### src/rtl/muldiv_unit.sv
// muldiv_unit: iterative RV32M multiply/divide unit.
//   One operation at a time. A start seen in IDLE captures the operands, the
//   op code and the destination index. CALC then runs WIDTH shift-add or
//   restoring-divide steps on operand magnitudes. DONE applies the sign and
//   the special cases. The registered outputs present the result one edge
//   later, so done rises 33 edges after the start edge.
// Ports:
//   clk, reset_n          clock, asynchronous active-low reset
//   start, funct3         launch request and RV32M op select (sampled in IDLE)
//   rs1_val, rs2_val      operands A and B
//   rd_in                 destination register index
//   busy                  operation in flight, including the done cycle
//   done                  one-cycle result-valid pulse
//   result, rd_out        writeback data and index, held until the next done
//   rd_en                 writeback enable (done with a non-zero rd_out)
module muldiv_unit #(
  parameter int WIDTH = 32
) (
  input  logic             clk,
  input  logic             reset_n,
  input  logic             start,
  input  logic [2:0]       funct3,
  input  logic [WIDTH-1:0] rs1_val,
  input  logic [WIDTH-1:0] rs2_val,
  input  logic [4:0]       rd_in,
  output logic             busy,
  output logic             done,
  output logic [WIDTH-1:0] result,
  output logic [4:0]       rd_out,
  output logic             rd_en
);

  typedef enum logic [1:0] {
    S_IDLE = 2'b00,
    S_CALC = 2'b01,
    S_DONE = 2'b10
  } state_t;

  localparam logic [5:0] LAST_ITER = 6'(WIDTH - 1);

  state_t           r_state;
  state_t           w_state_nxt;
  logic [5:0]       r_cnt;
  logic [2:0]       r_op;
  logic [4:0]       r_rd;
  logic             r_neg_q;   // product / quotient must be negated
  logic             r_neg_r;   // remainder must be negated
  logic             r_divz;    // divisor was zero
  logic [WIDTH-1:0] r_a;       // raw A, returned as remainder on divide by zero
  logic [WIDTH-1:0] r_ma;      // |A|, multiplicand
  logic [WIDTH-1:0] r_mb;      // |B|, divisor
  logic [WIDTH-1:0] r_hi;      // product high half / partial remainder
  logic [WIDTH-1:0] r_lo;      // multiplier bits / dividend bits then quotient
  logic             r_busy;
  logic             r_done;
  logic             r_rd_en;
  logic [WIDTH-1:0] r_result;
  logic [4:0]       r_rd_out;

  logic             w_accept;
  logic             w_is_div;
  logic             w_a_neg;
  logic             w_b_neg;
  logic [WIDTH-1:0] w_ma;
  logic [WIDTH-1:0] w_mb;
  logic [WIDTH:0]   w_mul_sum;
  logic [WIDTH:0]   w_mul_step;
  logic [WIDTH:0]   w_rem_sh;
  logic             w_ge;
  logic [WIDTH-1:0] w_hi_nxt;
  logic [WIDTH-1:0] w_lo_nxt;
  logic [2*WIDTH-1:0] w_prod;
  logic [2*WIDTH-1:0] w_prod_s;
  logic [WIDTH-1:0] w_quo;
  logic [WIDTH-1:0] w_rem;
  logic [WIDTH-1:0] w_final;

  // The done cycle itself is IDLE-state, so a start there must be blocked.
  assign w_accept = (r_state == S_IDLE) && start && !r_done;

  // Next-state logic.
  always_comb begin
    w_state_nxt = r_state;
    case (r_state)
      S_IDLE: begin
        if (w_accept) w_state_nxt = S_CALC;
        else          w_state_nxt = S_IDLE;
      end
      S_CALC: begin
        if (r_cnt == LAST_ITER) w_state_nxt = S_DONE;
        else                    w_state_nxt = S_CALC;
      end
      S_DONE:  w_state_nxt = S_IDLE;
      default: w_state_nxt = S_IDLE;
    endcase
  end

  // Operand sign decode and magnitudes for the capture edge.
  always_comb begin
    w_is_div = funct3[2];
    w_a_neg  = 1'b0;
    w_b_neg  = 1'b0;
    if (w_is_div) begin
      w_a_neg = ~funct3[0] & rs1_val[WIDTH-1];
      w_b_neg = ~funct3[0] & rs2_val[WIDTH-1];
    end else begin
      w_a_neg = ((funct3 == 3'b001) || (funct3 == 3'b010)) & rs1_val[WIDTH-1];
      w_b_neg = (funct3 == 3'b001) & rs2_val[WIDTH-1];
    end
    w_ma = w_a_neg ? -rs1_val : rs1_val;
    w_mb = w_b_neg ? -rs2_val : rs2_val;
  end

  // One shift-add or restoring-divide step.
  always_comb begin
    w_mul_sum  = {1'b0, r_hi} + {1'b0, r_ma};
    w_mul_step = r_lo[0] ? w_mul_sum : {1'b0, r_hi};
    w_rem_sh   = {r_hi, r_lo[WIDTH-1]};
    w_ge       = (w_rem_sh >= {1'b0, r_mb});
    if (r_op[2]) begin
      // When the subtract succeeds the difference is below |B|, so the low
      // WIDTH bits of the modular subtraction are exact.
      w_hi_nxt = w_ge ? (w_rem_sh[WIDTH-1:0] - r_mb) : w_rem_sh[WIDTH-1:0];
      w_lo_nxt = {r_lo[WIDTH-2:0], w_ge};
    end else begin
      w_hi_nxt = w_mul_step[WIDTH:1];
      w_lo_nxt = {w_mul_step[0], r_lo[WIDTH-1:1]};
    end
  end

  // Sign fix-up, special cases and op select for the writeback value.
  always_comb begin
    w_prod   = {r_hi, r_lo};
    w_prod_s = r_neg_q ? -w_prod : w_prod;
    w_quo    = r_divz ? {WIDTH{1'b1}} : (r_neg_q ? -r_lo : r_lo);
    w_rem    = r_divz ? r_a : (r_neg_r ? -r_hi : r_hi);
    case (r_op)
      3'b000:                    w_final = w_prod_s[WIDTH-1:0];
      3'b001, 3'b010, 3'b011:    w_final = w_prod_s[2*WIDTH-1:WIDTH];
      3'b100, 3'b101:            w_final = w_quo;
      3'b110, 3'b111:            w_final = w_rem;
      default:                   w_final = {WIDTH{1'b0}};
    endcase
  end

  // State register.
  always_ff @(posedge clk or negedge reset_n) begin
    if (!reset_n) r_state <= S_IDLE;
    else          r_state <= w_state_nxt;
  end

  // Operand capture and iteration datapath.
  always_ff @(posedge clk or negedge reset_n) begin
    if (!reset_n) begin
      r_cnt   <= 6'd0;
      r_op    <= 3'd0;
      r_rd    <= 5'd0;
      r_neg_q <= 1'b0;
      r_neg_r <= 1'b0;
      r_divz  <= 1'b0;
      r_a     <= {WIDTH{1'b0}};
      r_ma    <= {WIDTH{1'b0}};
      r_mb    <= {WIDTH{1'b0}};
      r_hi    <= {WIDTH{1'b0}};
      r_lo    <= {WIDTH{1'b0}};
    end else if (w_accept) begin
      r_cnt   <= 6'd0;
      r_op    <= funct3;
      r_rd    <= rd_in;
      r_neg_q <= w_a_neg ^ w_b_neg;
      r_neg_r <= w_a_neg;
      r_divz  <= w_is_div && (rs2_val == {WIDTH{1'b0}});
      r_a     <= rs1_val;
      r_ma    <= w_ma;
      r_mb    <= w_mb;
      r_hi    <= {WIDTH{1'b0}};
      r_lo    <= w_is_div ? w_ma : w_mb;
    end else if (r_state == S_CALC) begin
      r_cnt <= (r_cnt == LAST_ITER) ? 6'd0 : r_cnt + 6'd1;
      r_hi  <= w_hi_nxt;
      r_lo  <= w_lo_nxt;
    end else begin
      r_cnt <= r_cnt;
    end
  end

  // Registered outputs; result and rd_out only change when DONE completes.
  always_ff @(posedge clk or negedge reset_n) begin
    if (!reset_n) begin
      r_busy   <= 1'b0;
      r_done   <= 1'b0;
      r_rd_en  <= 1'b0;
      r_result <= {WIDTH{1'b0}};
      r_rd_out <= 5'd0;
    end else begin
      r_busy  <= (w_state_nxt != S_IDLE) || (r_state == S_DONE);
      r_done  <= (r_state == S_DONE);
      r_rd_en <= (r_state == S_DONE) && (r_rd != 5'd0);
      if (r_state == S_DONE) begin
        r_result <= w_final;
        r_rd_out <= r_rd;
      end else begin
        r_result <= r_result;
        r_rd_out <= r_rd_out;
      end
    end
  end

  assign busy   = r_busy;
  assign done   = r_done;
  assign rd_en  = r_rd_en;
  assign result = r_result;
  assign rd_out = r_rd_out;

endmodule

### config.mk
export PLATFORM = ihp-sg13g2
export DESIGN_NAME = muldiv_unit
export DESIGN_NICKNAME = d
export VERILOG_FILES = /design/src/rtl/muldiv_unit.sv
export SDC_FILE = /design/constraint.sdc
export NUM_CORES = 1
export LEC_CHECK = 0
export ABC_AREA = 0
export BUFFER_PORTS_ARGS = -buffer_cell sg13g2_buf_2
export CORE_ASPECT_RATIO = 1.5
export CORE_MARGIN = 20
export CORE_UTILIZATION = 55
export DETAILED_ROUTE_END_ITERATION = 10
export GPL_TIMING_DRIVEN = 0
export PLACE_DENSITY = 0.85
export SLEW_MARGIN = 10
export SYNTH_ARGS = -nofsm -noshare
export SYNTH_HDL_FRONTEND = slang
export SYNTH_SLANG_ARGS = --single-unit
### constraint.sdc
create_clock -name clk -period 3.3 [get_ports clk]
set_clock_uncertainty 0.1 [all_clocks]
set_input_delay 0.66 -clock clk [delete_from_list [all_inputs] [get_ports clk]]
set_output_delay 0.66 -clock clk [all_outputs]
set_load 0.005 [all_outputs]
==> results of run 1 <==
## where the power goes
group          total [mW]  internal (mW)  switching [mW]
logic                9.89           3.75            6.14
clock network        2.33           1.50           0.834
registers            5.51           5.21           0.292
## registers in the layout, summed over array words and instances, names as in the netlist
name / flops
r_ma: 31
rd_en: 1
r_hi: 32
r_rd: 5
r_a: 32
r_mb: 32
busy: 1
r_neg_q: 1
r_state: 2
r_neg_r: 1
r_lo: 32
rd_out: 5
result: 32
r_divz: 1
r_cnt: 6
done: 1
r_op: 3
## timing repair
item | 4_1_cts | 5_1_grt
setup endpoints to repair | 29 | 35
resized for setup | 10 | 24
pin swaps | 7 | 25
setup buffers | 7 | 17
## synth_stat cells
cell and count:
and2_1 33, buf_1 263, buf_8 3, and4_1 8
xor2_1 67, a22oi_1 49, nor4_1 26, nor2_1 148
nor2b_1 29, xnor2_1 194, nand3b_1 17, or4_1 15
nor4_2 5, buf_4 14, mux2_1 62, or3_1 14
nand2_1 364, and3_1 10, a221oi_1 52, a21oi_2 1
inv_1 98, nor2_2 1, nand4_1 13, or2_1 29
buf_2 25, dfrbpq_1 218, nand2_2 1, nor3_2 1
nand2b_1 45, a21o_1 24, nand3_1 57, o21ai_1 337
nand2b_2 1, a21oi_1 123, nor3_1 46
## layer usage
layer | GRT usage, % | share of wire, %
Metal3 | 21.3 | 36
Metal2 | 39.5 | 41
Metal4 | 7.91 | 23
Metal5 | 0 | 0.80
## cell type report
| cell class | instances | area, um2 |
|---|---|---|
| plain buffers | 304 | 2410 |
| clock buffers | 34 | 1540 |
| fillers | 2886 | 21200 |
| inverters | 98 | 541 |
| multi-input cells | 1772 | 18100 |
| flip-flops and latches | 218 | 10700 |
| repair buffers | 296 | 2410 |
## cell usage in the layout, fill, tap and decap left out, types with 13 or more instances in the layout
master,netlist,layout
nand2b_1,45,45
nand2_1,364,364
nor4_1,26,24
nand3b_1,17,17
a22oi_1,49,49
buf_1,263,444
a21oi_1,123,121
or4_1,15,15
buf_16,0,34
inv_1,98,94
nand3_1,57,57
nand4_1,13,13
xor2_1,67,67
nor2b_1,29,26
a221oi_1,52,52
xnor2_1,194,194
and2_1,33,33
mux2_1,62,62
buf_2,25,132
nor2_1,148,146
nor3_1,46,44
or2_1,29,29
a21o_1,24,24
dfrbpq_1,218,218
or3_1,14,13
o21ai_1,337,337
buf_4,14,19
## path summary, 6_finish.rpt
path	endpoint	cells past startpoint	slack, ps
max	result[12]	19	40
min	r_state[1]	1	170
max reg2reg	result[12]	19	40
min reg2reg	r_state[1]	1	170
max in group asynchronous	r_rd[4]	6	1290
min in group asynchronous	r_mb[19]	3	930
## stage by stage
step / hold slack (ps) / cell area [um2]
after floorplan: 144 / 31600
after global placement: 156 / 32500
after detailed placement: 163 / 33800
after CTS: 171 / 35400
after global routing: 182 / 35700
final: 168 / 35700
## logic make-up (layout without fill, tap and decap cells)
family,count (synthesis),count (layout),synth area share [%]
simple gates,863,863,23.2
flops,218,218,33.8
compound gates,586,586,18.3
xor+xnor,261,261,12.0
mux,62,62,3.56
buf+inv,403,732,9.30
## critical path, stage by stage, from the launching register on
cell and delay [ps]:
dfrbpq_1 180, buf_8 80, or4_1 200, buf_4 90, nor4_2 200, nand4_1 160, buf_2 140, nor4_2 200
nand3b_1 170, or4_1 220, or4_1 180, buf_4 90, nand2b_1 90, buf_4 110, buf_8 80, buf_4 100
o21ai_1 120, xnor2_1 90, a221oi_1 360, o21ai_1 160
==> flow_summary.toml, run 1 <==
[status]
status = "finished clean"

[clock_tree]
clkTransAtPathRegs_ps = 30
htreeDepth = 2
clock_sinks = 218
hold_buffers = 0
clockBufferDepth = 3
clock_latency_ps = 260
cts_tree = "done"
cts_buffers = 33
cts_root_buf = "buf_16"

[cells_and_area]
antenna_cells = 0
drive_above_1_share_pct = 7.94
fin_nets = 2798
syn_to_final_growth_pct = 12.7
utilization_pct = 62.7
fin_cells = 2722

[global_routing]
grt_remaining_overflow = 0
antenna_found_initial = 0
grt_max_degree = 9
grt_pass1_vias = 18000
grt_usage_pct = 16.5
grt_pass1_wl_um = 143000

[sta]
min_period_ps = 3260
rsz0062_at_grt = "true"
fin_ws_ps = 40.7
finalHoldViolCount = 0
tns_ps = 0
fin_crit_sh_pct = 98.8
report.final.slew_viol_count = 0
setup_viol = 0
fmax_ghz = 0.307
drv_fanout = 0
relSlewSlack_pct = 80.6
worstMarginPinSlew_ps = 485

[synth]
synth_area_per_cell_um2 = 13.2
yosysWarningCount = 1
synth_top_cells_by_area = "dfrbpq_1 (34%), o21ai_1 (9.7%), xnor2_1 (8.9%), nand2_1 (8.3%), buf_1 (6.0%)"
synth.cell_area_um2 = 31600
ys_types = 35
syn_inst = 2393
synth_area_leader_cell = "dfrbpq_1"
synth_fp_nets = 2468
synth.ff_latch_count = 218
synth_top_area_share_pct = 33.8
yosysSeqAreaShare_pct = 33.8

[die]
taps = 0
die_area_um2 = 78700
coreArea_um2 = 56900
num_rows = 77
ios = 115
die_w_um = 236
initial_utilization_pct = 55.6
dieHeight_um = 334

[pwr]
leakagePower_nw = 1550
ir_drop_uv = 17700
power_mw = 17.7
p_per_area_nw_per_um2 = 497

[route]
drc_errors = 0
drt_iter0_markers = 2474
wl_um = 101000
final_antenna_net_count = 0
wl_per_cell_um = 37.2
metal4_length_um = 23000
routed_via_density = 7.45
wl_metal3_um = 36300
wl_metal2_um = 41000
first_pass_iters = 7
vias = 20300

[worst_setup_path]
cp.arrival_ps = 3270
path_class = "reg2reg"
end_kind = "flop"
worstPathRequired_ps = 3320
crit_start = "r_lo[1]"
reg2reg_from = "r_lo[1]"
worst_setup_path_start_kind = "flop"
crit_fanout = 8

[placed_design]
dp_worst_setup_slack_ps = -438
dpl.hpwl_um = 83000
gp_congestion = 0.595
portBuffers = 99
dp_cells = 2665

[hold_path]
min_from = "r_cnt[5]"
worst_hold_path_type = "reg2reg"

[run]
drv_cap = 0
No activity file was read; power rests on OpenSTA's default activity.
==> run 2: changes to the inputs <==
Settings changed: RECOVER_POWER from default to 50, SETUP_SLACK_MARGIN from default to 0.05.
==> run 2 against run 1 <==
Effect of this change:
- the flow now finishes with violations (setup timing)
- worst hold slack better by 1.7 ps
- utilization is 0.11 points higher
- sequential share of layout area is 0.055 points lower
- non-clock buffer count is 6 higher
- total power is 0.16% higher
- first-iteration DRC count is 4.1% higher
- maximum frequency is 1.6% lower
- setup slack worse by 53 ps
- combinational power hardly changed
- clock power hardly changed
- design area is 0.18% higher
- largest cell class unchanged
==> flow_summary.toml, run 2 (same netlist as run 1, synthesis figures left out) <==
[route]
first_pass_iters = 5
final_antenna_net_count = 0
drc_errors = 0
drt_iter0_markers = 2576
metal4_length_um = 23400
wl_metal3_um = 36300
wl_um = 102000
wl_metal2_um = 41300
vias = 20200
wl_per_cell_um = 37.3
routed_via_density = 7.42

[cells_and_area]
fin_nets = 2804
drive_above_1_share_pct = 6.60
utilization_pct = 62.8
layout_commonest_cell = "buf_1"
syn_to_final_growth_pct = 12.9
final.fill_count = 2903
final_cell_mix = "buf_1 (488), nand2_1 (363), o21ai_1 (337)"
multi_input_comb_area_um2 = 18100
antenna_cells = 0
seq_area_um2 = 10700
fin_cells = 2728

[worst_setup_path]
reg2reg_setup_slack_ps = -10
worst_path_most_repeated_cell = "buf_4"
cpLargestDelayFamily = "simple AND/OR/NAND/NOR gates"
path_class = "reg2reg"
crit_fanout = 8
slowest_delay_ps = 420
end_kind = "flop"
worst_setup_path_start_kind = "flop"
rr_endpoint = "result[12]"
r2r_cells = 18
reg2reg_from = "r_lo[1]"
cp.arrival_ps = 3330
worstPathRequired_ps = 3310
path_buf_inv = 6
crit_path_cell_trace = "buf_8 > or4_1 > buf_4 > nor4_2 > nand4_1 > nor4_2 > nand3b_1 > or4_1 > or4_1 > buf_4 > nand2b_1 > buf_4 > buf_8 > buf_4 > o21ai_1 > xnor2_1 > a221oi_1 > o21ai_1"
slowest_stage = "a221oi_1"

[die]
num_rows = 77
die_w_um = 236
initial_utilization_pct = 55.6
ios = 115
die_area_um2 = 78700
taps = 0
dieHeight_um = 334
coreArea_um2 = 56900

[status]
status = "finished, violations left"
violations = "setup timing"

[placed_design]
portBuffers = 99
dp_cells = 2665
dpl.hpwl_um = 83000
gp_congestion = 0.595

[clock_tree]
hold_buffers = 0
clockBufferDepth = 3
clkTransAtPathRegs_ps = 30
clock_sinks = 218
cts_root_buf = "buf_16"
clock_latency_ps = 260
cts_tree = "done"
htreeDepth = 2
cts_buffers = 33

[pwr]
sequentialPowerShare_pct = 31.0
ir_drop_uv = 17700
p_comb_share_pct = 55.9
internal-power_mw = 10.5
sw_frac_of_total_pct = 41.1
power_mw = 17.8
clkPwrFrac_pct = 13.1
p_per_area_nw_per_um2 = 497
p_sw_mw = 7.30
leakagePower_nw = 1540

[sta]
hold_ws_ps = 169
worstMarginPinSlew_ps = 474
rsz0062_at_grt = "true"
min_period_ps = 3310
setup_viol = 1
finalHoldViolCount = 0
report.final.slew_viol_count = 0
fin_ws_ps = -12.5
fin_crit_sh_pct = 100
drv_fanout = 0
relSlewSlack_pct = 81.1
fmax_ghz = 0.302

[hold_path]
min_from = "r_cnt[5]"
min_delay_path_depth = 1
min_to = "r_state[1]"
worst_hold_path_type = "reg2reg"

[global_routing]
grt_remaining_overflow = 0
grt_pass1_wl_um = 143000
grt_usage_pct = 16.5
grt_max_degree = 9
grt_pass1_vias = 17900
antenna_found_initial = 0

[run]
drv_cap = 0
[run 2: how the worst max path moves through the flow]
stage	startpoint	endpoint	slack, ps	cells after the start
after global placement	reset_n	r_hi[0]	-380	1
after detailed placement	r_hi[3]	r_hi[13]	-440	20
after CTS	rs2_val[0]	r_lo[29]	50	19
after floorplan	rs2_val[1]	r_lo[29]	450	17
final	r_lo[1]	result[12]	-10	18
after global routing	rs1_val[2]	r_lo[30]	-90	16
[run 2: cell type report]
type                    count  share of cell area [%]
flip-flops and latches    218                    29.9
multi-input cells        1772                    50.7
clock buffers              34                    4.32
plain buffers             305                    6.90
inverters                  98                    1.51
repair buffers            301                    6.71
[run 2: routing by layer]
metal,share of wire [%],up-vias,GRT usage [%]
Metal1,-,8838,-
Metal2,41,9243,39.7
Metal3,36,2029,21.3
Metal4,23,123,7.77
Metal5,0.71,-,0
[run 2: stage by stage]
stage	instance area [um2]	TNS [ps]	setup WS, ps
floorplan	31600	0	451
global placement	32500	-67520	-384
detailed placement	33800	-8140	-438
CTS	35500	0	54.7
global route	35700	-402	-91.7
finish	35700	-12.5	-12.5
[run 2: power by group through the flow]
stage	combinational, mW	clock (mW)	sequential [mW]
2_1_floorplan	6.54	0	5.42
3_3_place_gp	8.61	0	5.52
3_5_place_dp	9.28	0	5.52
4_1_cts	9.43	2.31	5.50
5_1_grt	10.5	2.41	5.56
6_report	9.92	2.33	5.51
[run 2: timing repair]
action / 4_1_cts / 5_1_grt
hold endpoints to repair: 0 / 0
setup endpoints to repair: 36 / 35
setup buffers: 10 / 19
pin swaps: 9 / 32
resized for setup: 12 / 33
cloned: 0 / 0
==> run 3: changes to the inputs <==
Settings changed: ABC_AREA 0 to 1.
==> run 3 against run 2 <==
Effect of this change:
- the run still ends with setup timing unresolved
- register-to-register slack lost 900 ps
- count of clock-buffer cells in the layout is the same
- first-iteration DRC count grew 45%
- critical path type is now in2reg
- highest routed layer unchanged
==> flow_summary.toml, run 3 <==
[status]
status = "finished, violations left"
violations = "setup timing"

[global_routing]
grt_pass1_wl_um = 169000
grt_usage_pct = 19.3
grt_pass1_vias = 21400
grt_remaining_overflow = 0
antenna_found_initial = 0
grt_max_degree = 9

[synth]
yosysWarningCount = 1
synth_area_per_cell_um2 = 13.0
synth.ff_latch_count = 218
synthTopCellsByCount = "nand2_1 (373), inv_1 (259), a21oi_1 (255), o21ai_1 (219), dfrbpq_1 (218)"
syn_inst = 2454
synth_area_leader_cell = "dfrbpq_1"
synthFlopType = "dfrbpq_1"
yosysMostFrequentCell = "nand2_1"
synth_top_cells_by_area = "dfrbpq_1 (34%), nand2_1 (8.5%), a21oi_1 (7.3%), o21ai_1 (6.2%), nand3_1 (5.0%)"
synth.cell_area_um2 = 31800
yosysSeqAreaShare_pct = 33.5
ys_types = 40
synth_top_area_share_pct = 33.5
synth_fp_nets = 2529

[worst_setup_path]
slowest_stage = "or3_1"
worst_setup_path_start_kind = "primary input"
rr_endpoint = "result[31]"
worstPathRequired_ps = 3330
path_buf_inv = 20
worst_path_most_repeated_cell = "buf_1"
r2r_cells = 25
reg2reg_setup_slack_ps = -910
slowest_delay_ps = 160
cpLargestDelayFamily = "simple AND/OR/NAND/NOR gates"
end_kind = "flop"
crit_fanout = 3
cp.arrival_ps = 4280
path_class = "in2reg"
reg2reg_from = "r_hi[0]"

[sta]
rsz0062_at_grt = "true"
fmax_ghz = 0.236
drv_fanout = 0
setup_viol = 104
tns_ps = -62160
worstMarginPinSlew_ps = 510
report.final.slew_viol_count = 0
finalHoldViolCount = 0
fin_crit_sh_pct = 129
fin_ws_ps = -943
relSlewSlack_pct = 79.7
min_period_ps = 4240

[run]
drv_cap = 0

[clock_tree]
htreeDepth = 2
cts_root_buf = "buf_16"
cts_buffers = 33
clockBufferDepth = 3
cts_tree = "done"
clkTransAtPathRegs_ps = 30
clock_latency_ps = 270
clock_sinks = 218
hold_buffers = 0

[route]
drt_iter0_markers = 3726
vias = 24600
first_pass_iters = 8
drc_errors = 0
final_antenna_net_count = 0
routed_via_density = 7.62
wl_per_cell_um = 38.5
wl_um = 124000

[cells_and_area]
drive_above_1_share_pct = 16.3
syn_to_final_growth_pct = 27.4
final_cell_mix = "buf_1 (698), nand2_1 (308), inv_1 (248)"
layout_commonest_cell = "buf_1"
utilization_pct = 71.2
antenna_cells = 0
fin_cells = 3227
final.fill_count = 2434
fin_nets = 3303

[pwr]
sw_frac_of_total_pct = 42.0
power_mw = 20.2
p_comb_share_pct = 59.6
leakagePower_nw = 1400
ir_drop_uv = 23600
p_sw_mw = 8.48
internal-power_mw = 11.7
sequentialPowerShare_pct = 28.6
clkPwrFrac_pct = 11.8
p_per_area_nw_per_um2 = 498

[hold_path]
min_delay_path_depth = 1
min_to = "r_state[1]"
min_from = "r_cnt[5]"
worst_hold_path_type = "reg2reg"

[die]
coreArea_um2 = 57000
dieHeight_um = 335
num_rows = 77
die_w_um = 236
initial_utilization_pct = 55.9
taps = 0
die_area_um2 = 79100
ios = 115

[placed_design]
dp_worst_setup_slack_ps = -1250
dpl.hpwl_um = 83700
dp_cells = 2740
gp_congestion = 0.592
portBuffers = 111
run 3: cell families (layout without fill, tap and decap cells):
| group | after synthesis | in the layout | synth area share, % |
|---|---|---|---|
| xor gates and xnor gates | 107 | 107 | 4.88 |
| muxes | 12 | 12 | 0.684 |
| DFF | 218 | 218 | 33.5 |
| buffers and inverters | 481 | 1254 | 15.2 |
| AOI/OAI and AO/OA | 628 | 628 | 19.5 |
| and+or+nand+nor | 1008 | 1008 | 26.3 |
run 3: layout make-up:
cell class	count	area (um2)	share of cell area, %
Multi-Input combinational cell	1755	17000	41.9
Sequential cell	218	10700	26.3
Timing Repair Buffer	741	6450	15.9
Buffer	169	3010	7.43
Inverter	310	1900	4.68
Clock buffer	34	1540	3.80
run 3: per-layer routing:
| layer | track usage [%] | wire length [um] | up-vias |
|---|---|---|---|
| Metal4 | 11.2 | 32400 | 641 |
| Metal2 | 42.9 | 44600 | 10700 |
| Metal3 | 25.5 | 43500 | 3393 |
| Metal5 | 0.288 | 3830 | - |
| Metal1 | - | - | 9849 |
run 3: how the worst max path moves through the flow:
stage | startpoint | end | depth (start not counted)
global placement | rs2_val[1] | r_lo[30] | 38
finish | rs2_val[1] | r_lo[23] | 44
floorplan | rs2_val[0] | r_lo[30] | 38
detailed placement | r_hi[0] | r_hi[26] | 40
global route | rs2_val[1] | r_lo[30] | 42
CTS | rs2_val[0] | r_lo[8] | 49
run 3: worst reg2reg max path: stages, from the launching register on:
cell and delay, ps:
dfrbpq_2 190, buf_8 80, buf_16 70, buf_1 110, nor2_2 130, inv_1 70, nor4_1 360, inv_1 160
nor2_1 220, inv_1 70, nor2_1 170, inv_1 120, nor2_1 180, inv_1 220, nor2_2 210, inv_1 220
nor2_2 200, inv_1 90, nor2_1 190, inv_1 80, nor2_2 150, nand2_1 200, nand2_1 100, a21oi_1 110
nor4_1 190, a22oi_1 90
run 3: per-stage QoR:
stage | cell area, um2 | hold WS [ps]
6_report | 40600 | 172
5_1_grt | 40600 | 185
4_1_cts | 39800 | 171
3_5_place_dp | 34200 | 157
3_3_place_gp | 32900 | 155
2_1_floorplan | 31900 | 147
run 3: repair_timing:
item	in CTS	in global routing
resized for setup	138	132
pin swaps	76	124
setup buffers	447	144
endpoints found under the setup margin	93	114
run 3: power by group through the flow:
stage	combinational, mW	sequential [mW]	clock (mW)
2_1_floorplan	6.43	5.61	0
3_3_place_gp	8.34	5.71	0
3_5_place_dp	9.07	5.72	0
4_1_cts	10.6	5.70	2.33
5_1_grt	12.6	5.81	2.44
6_report	12.0	5.77	2.39
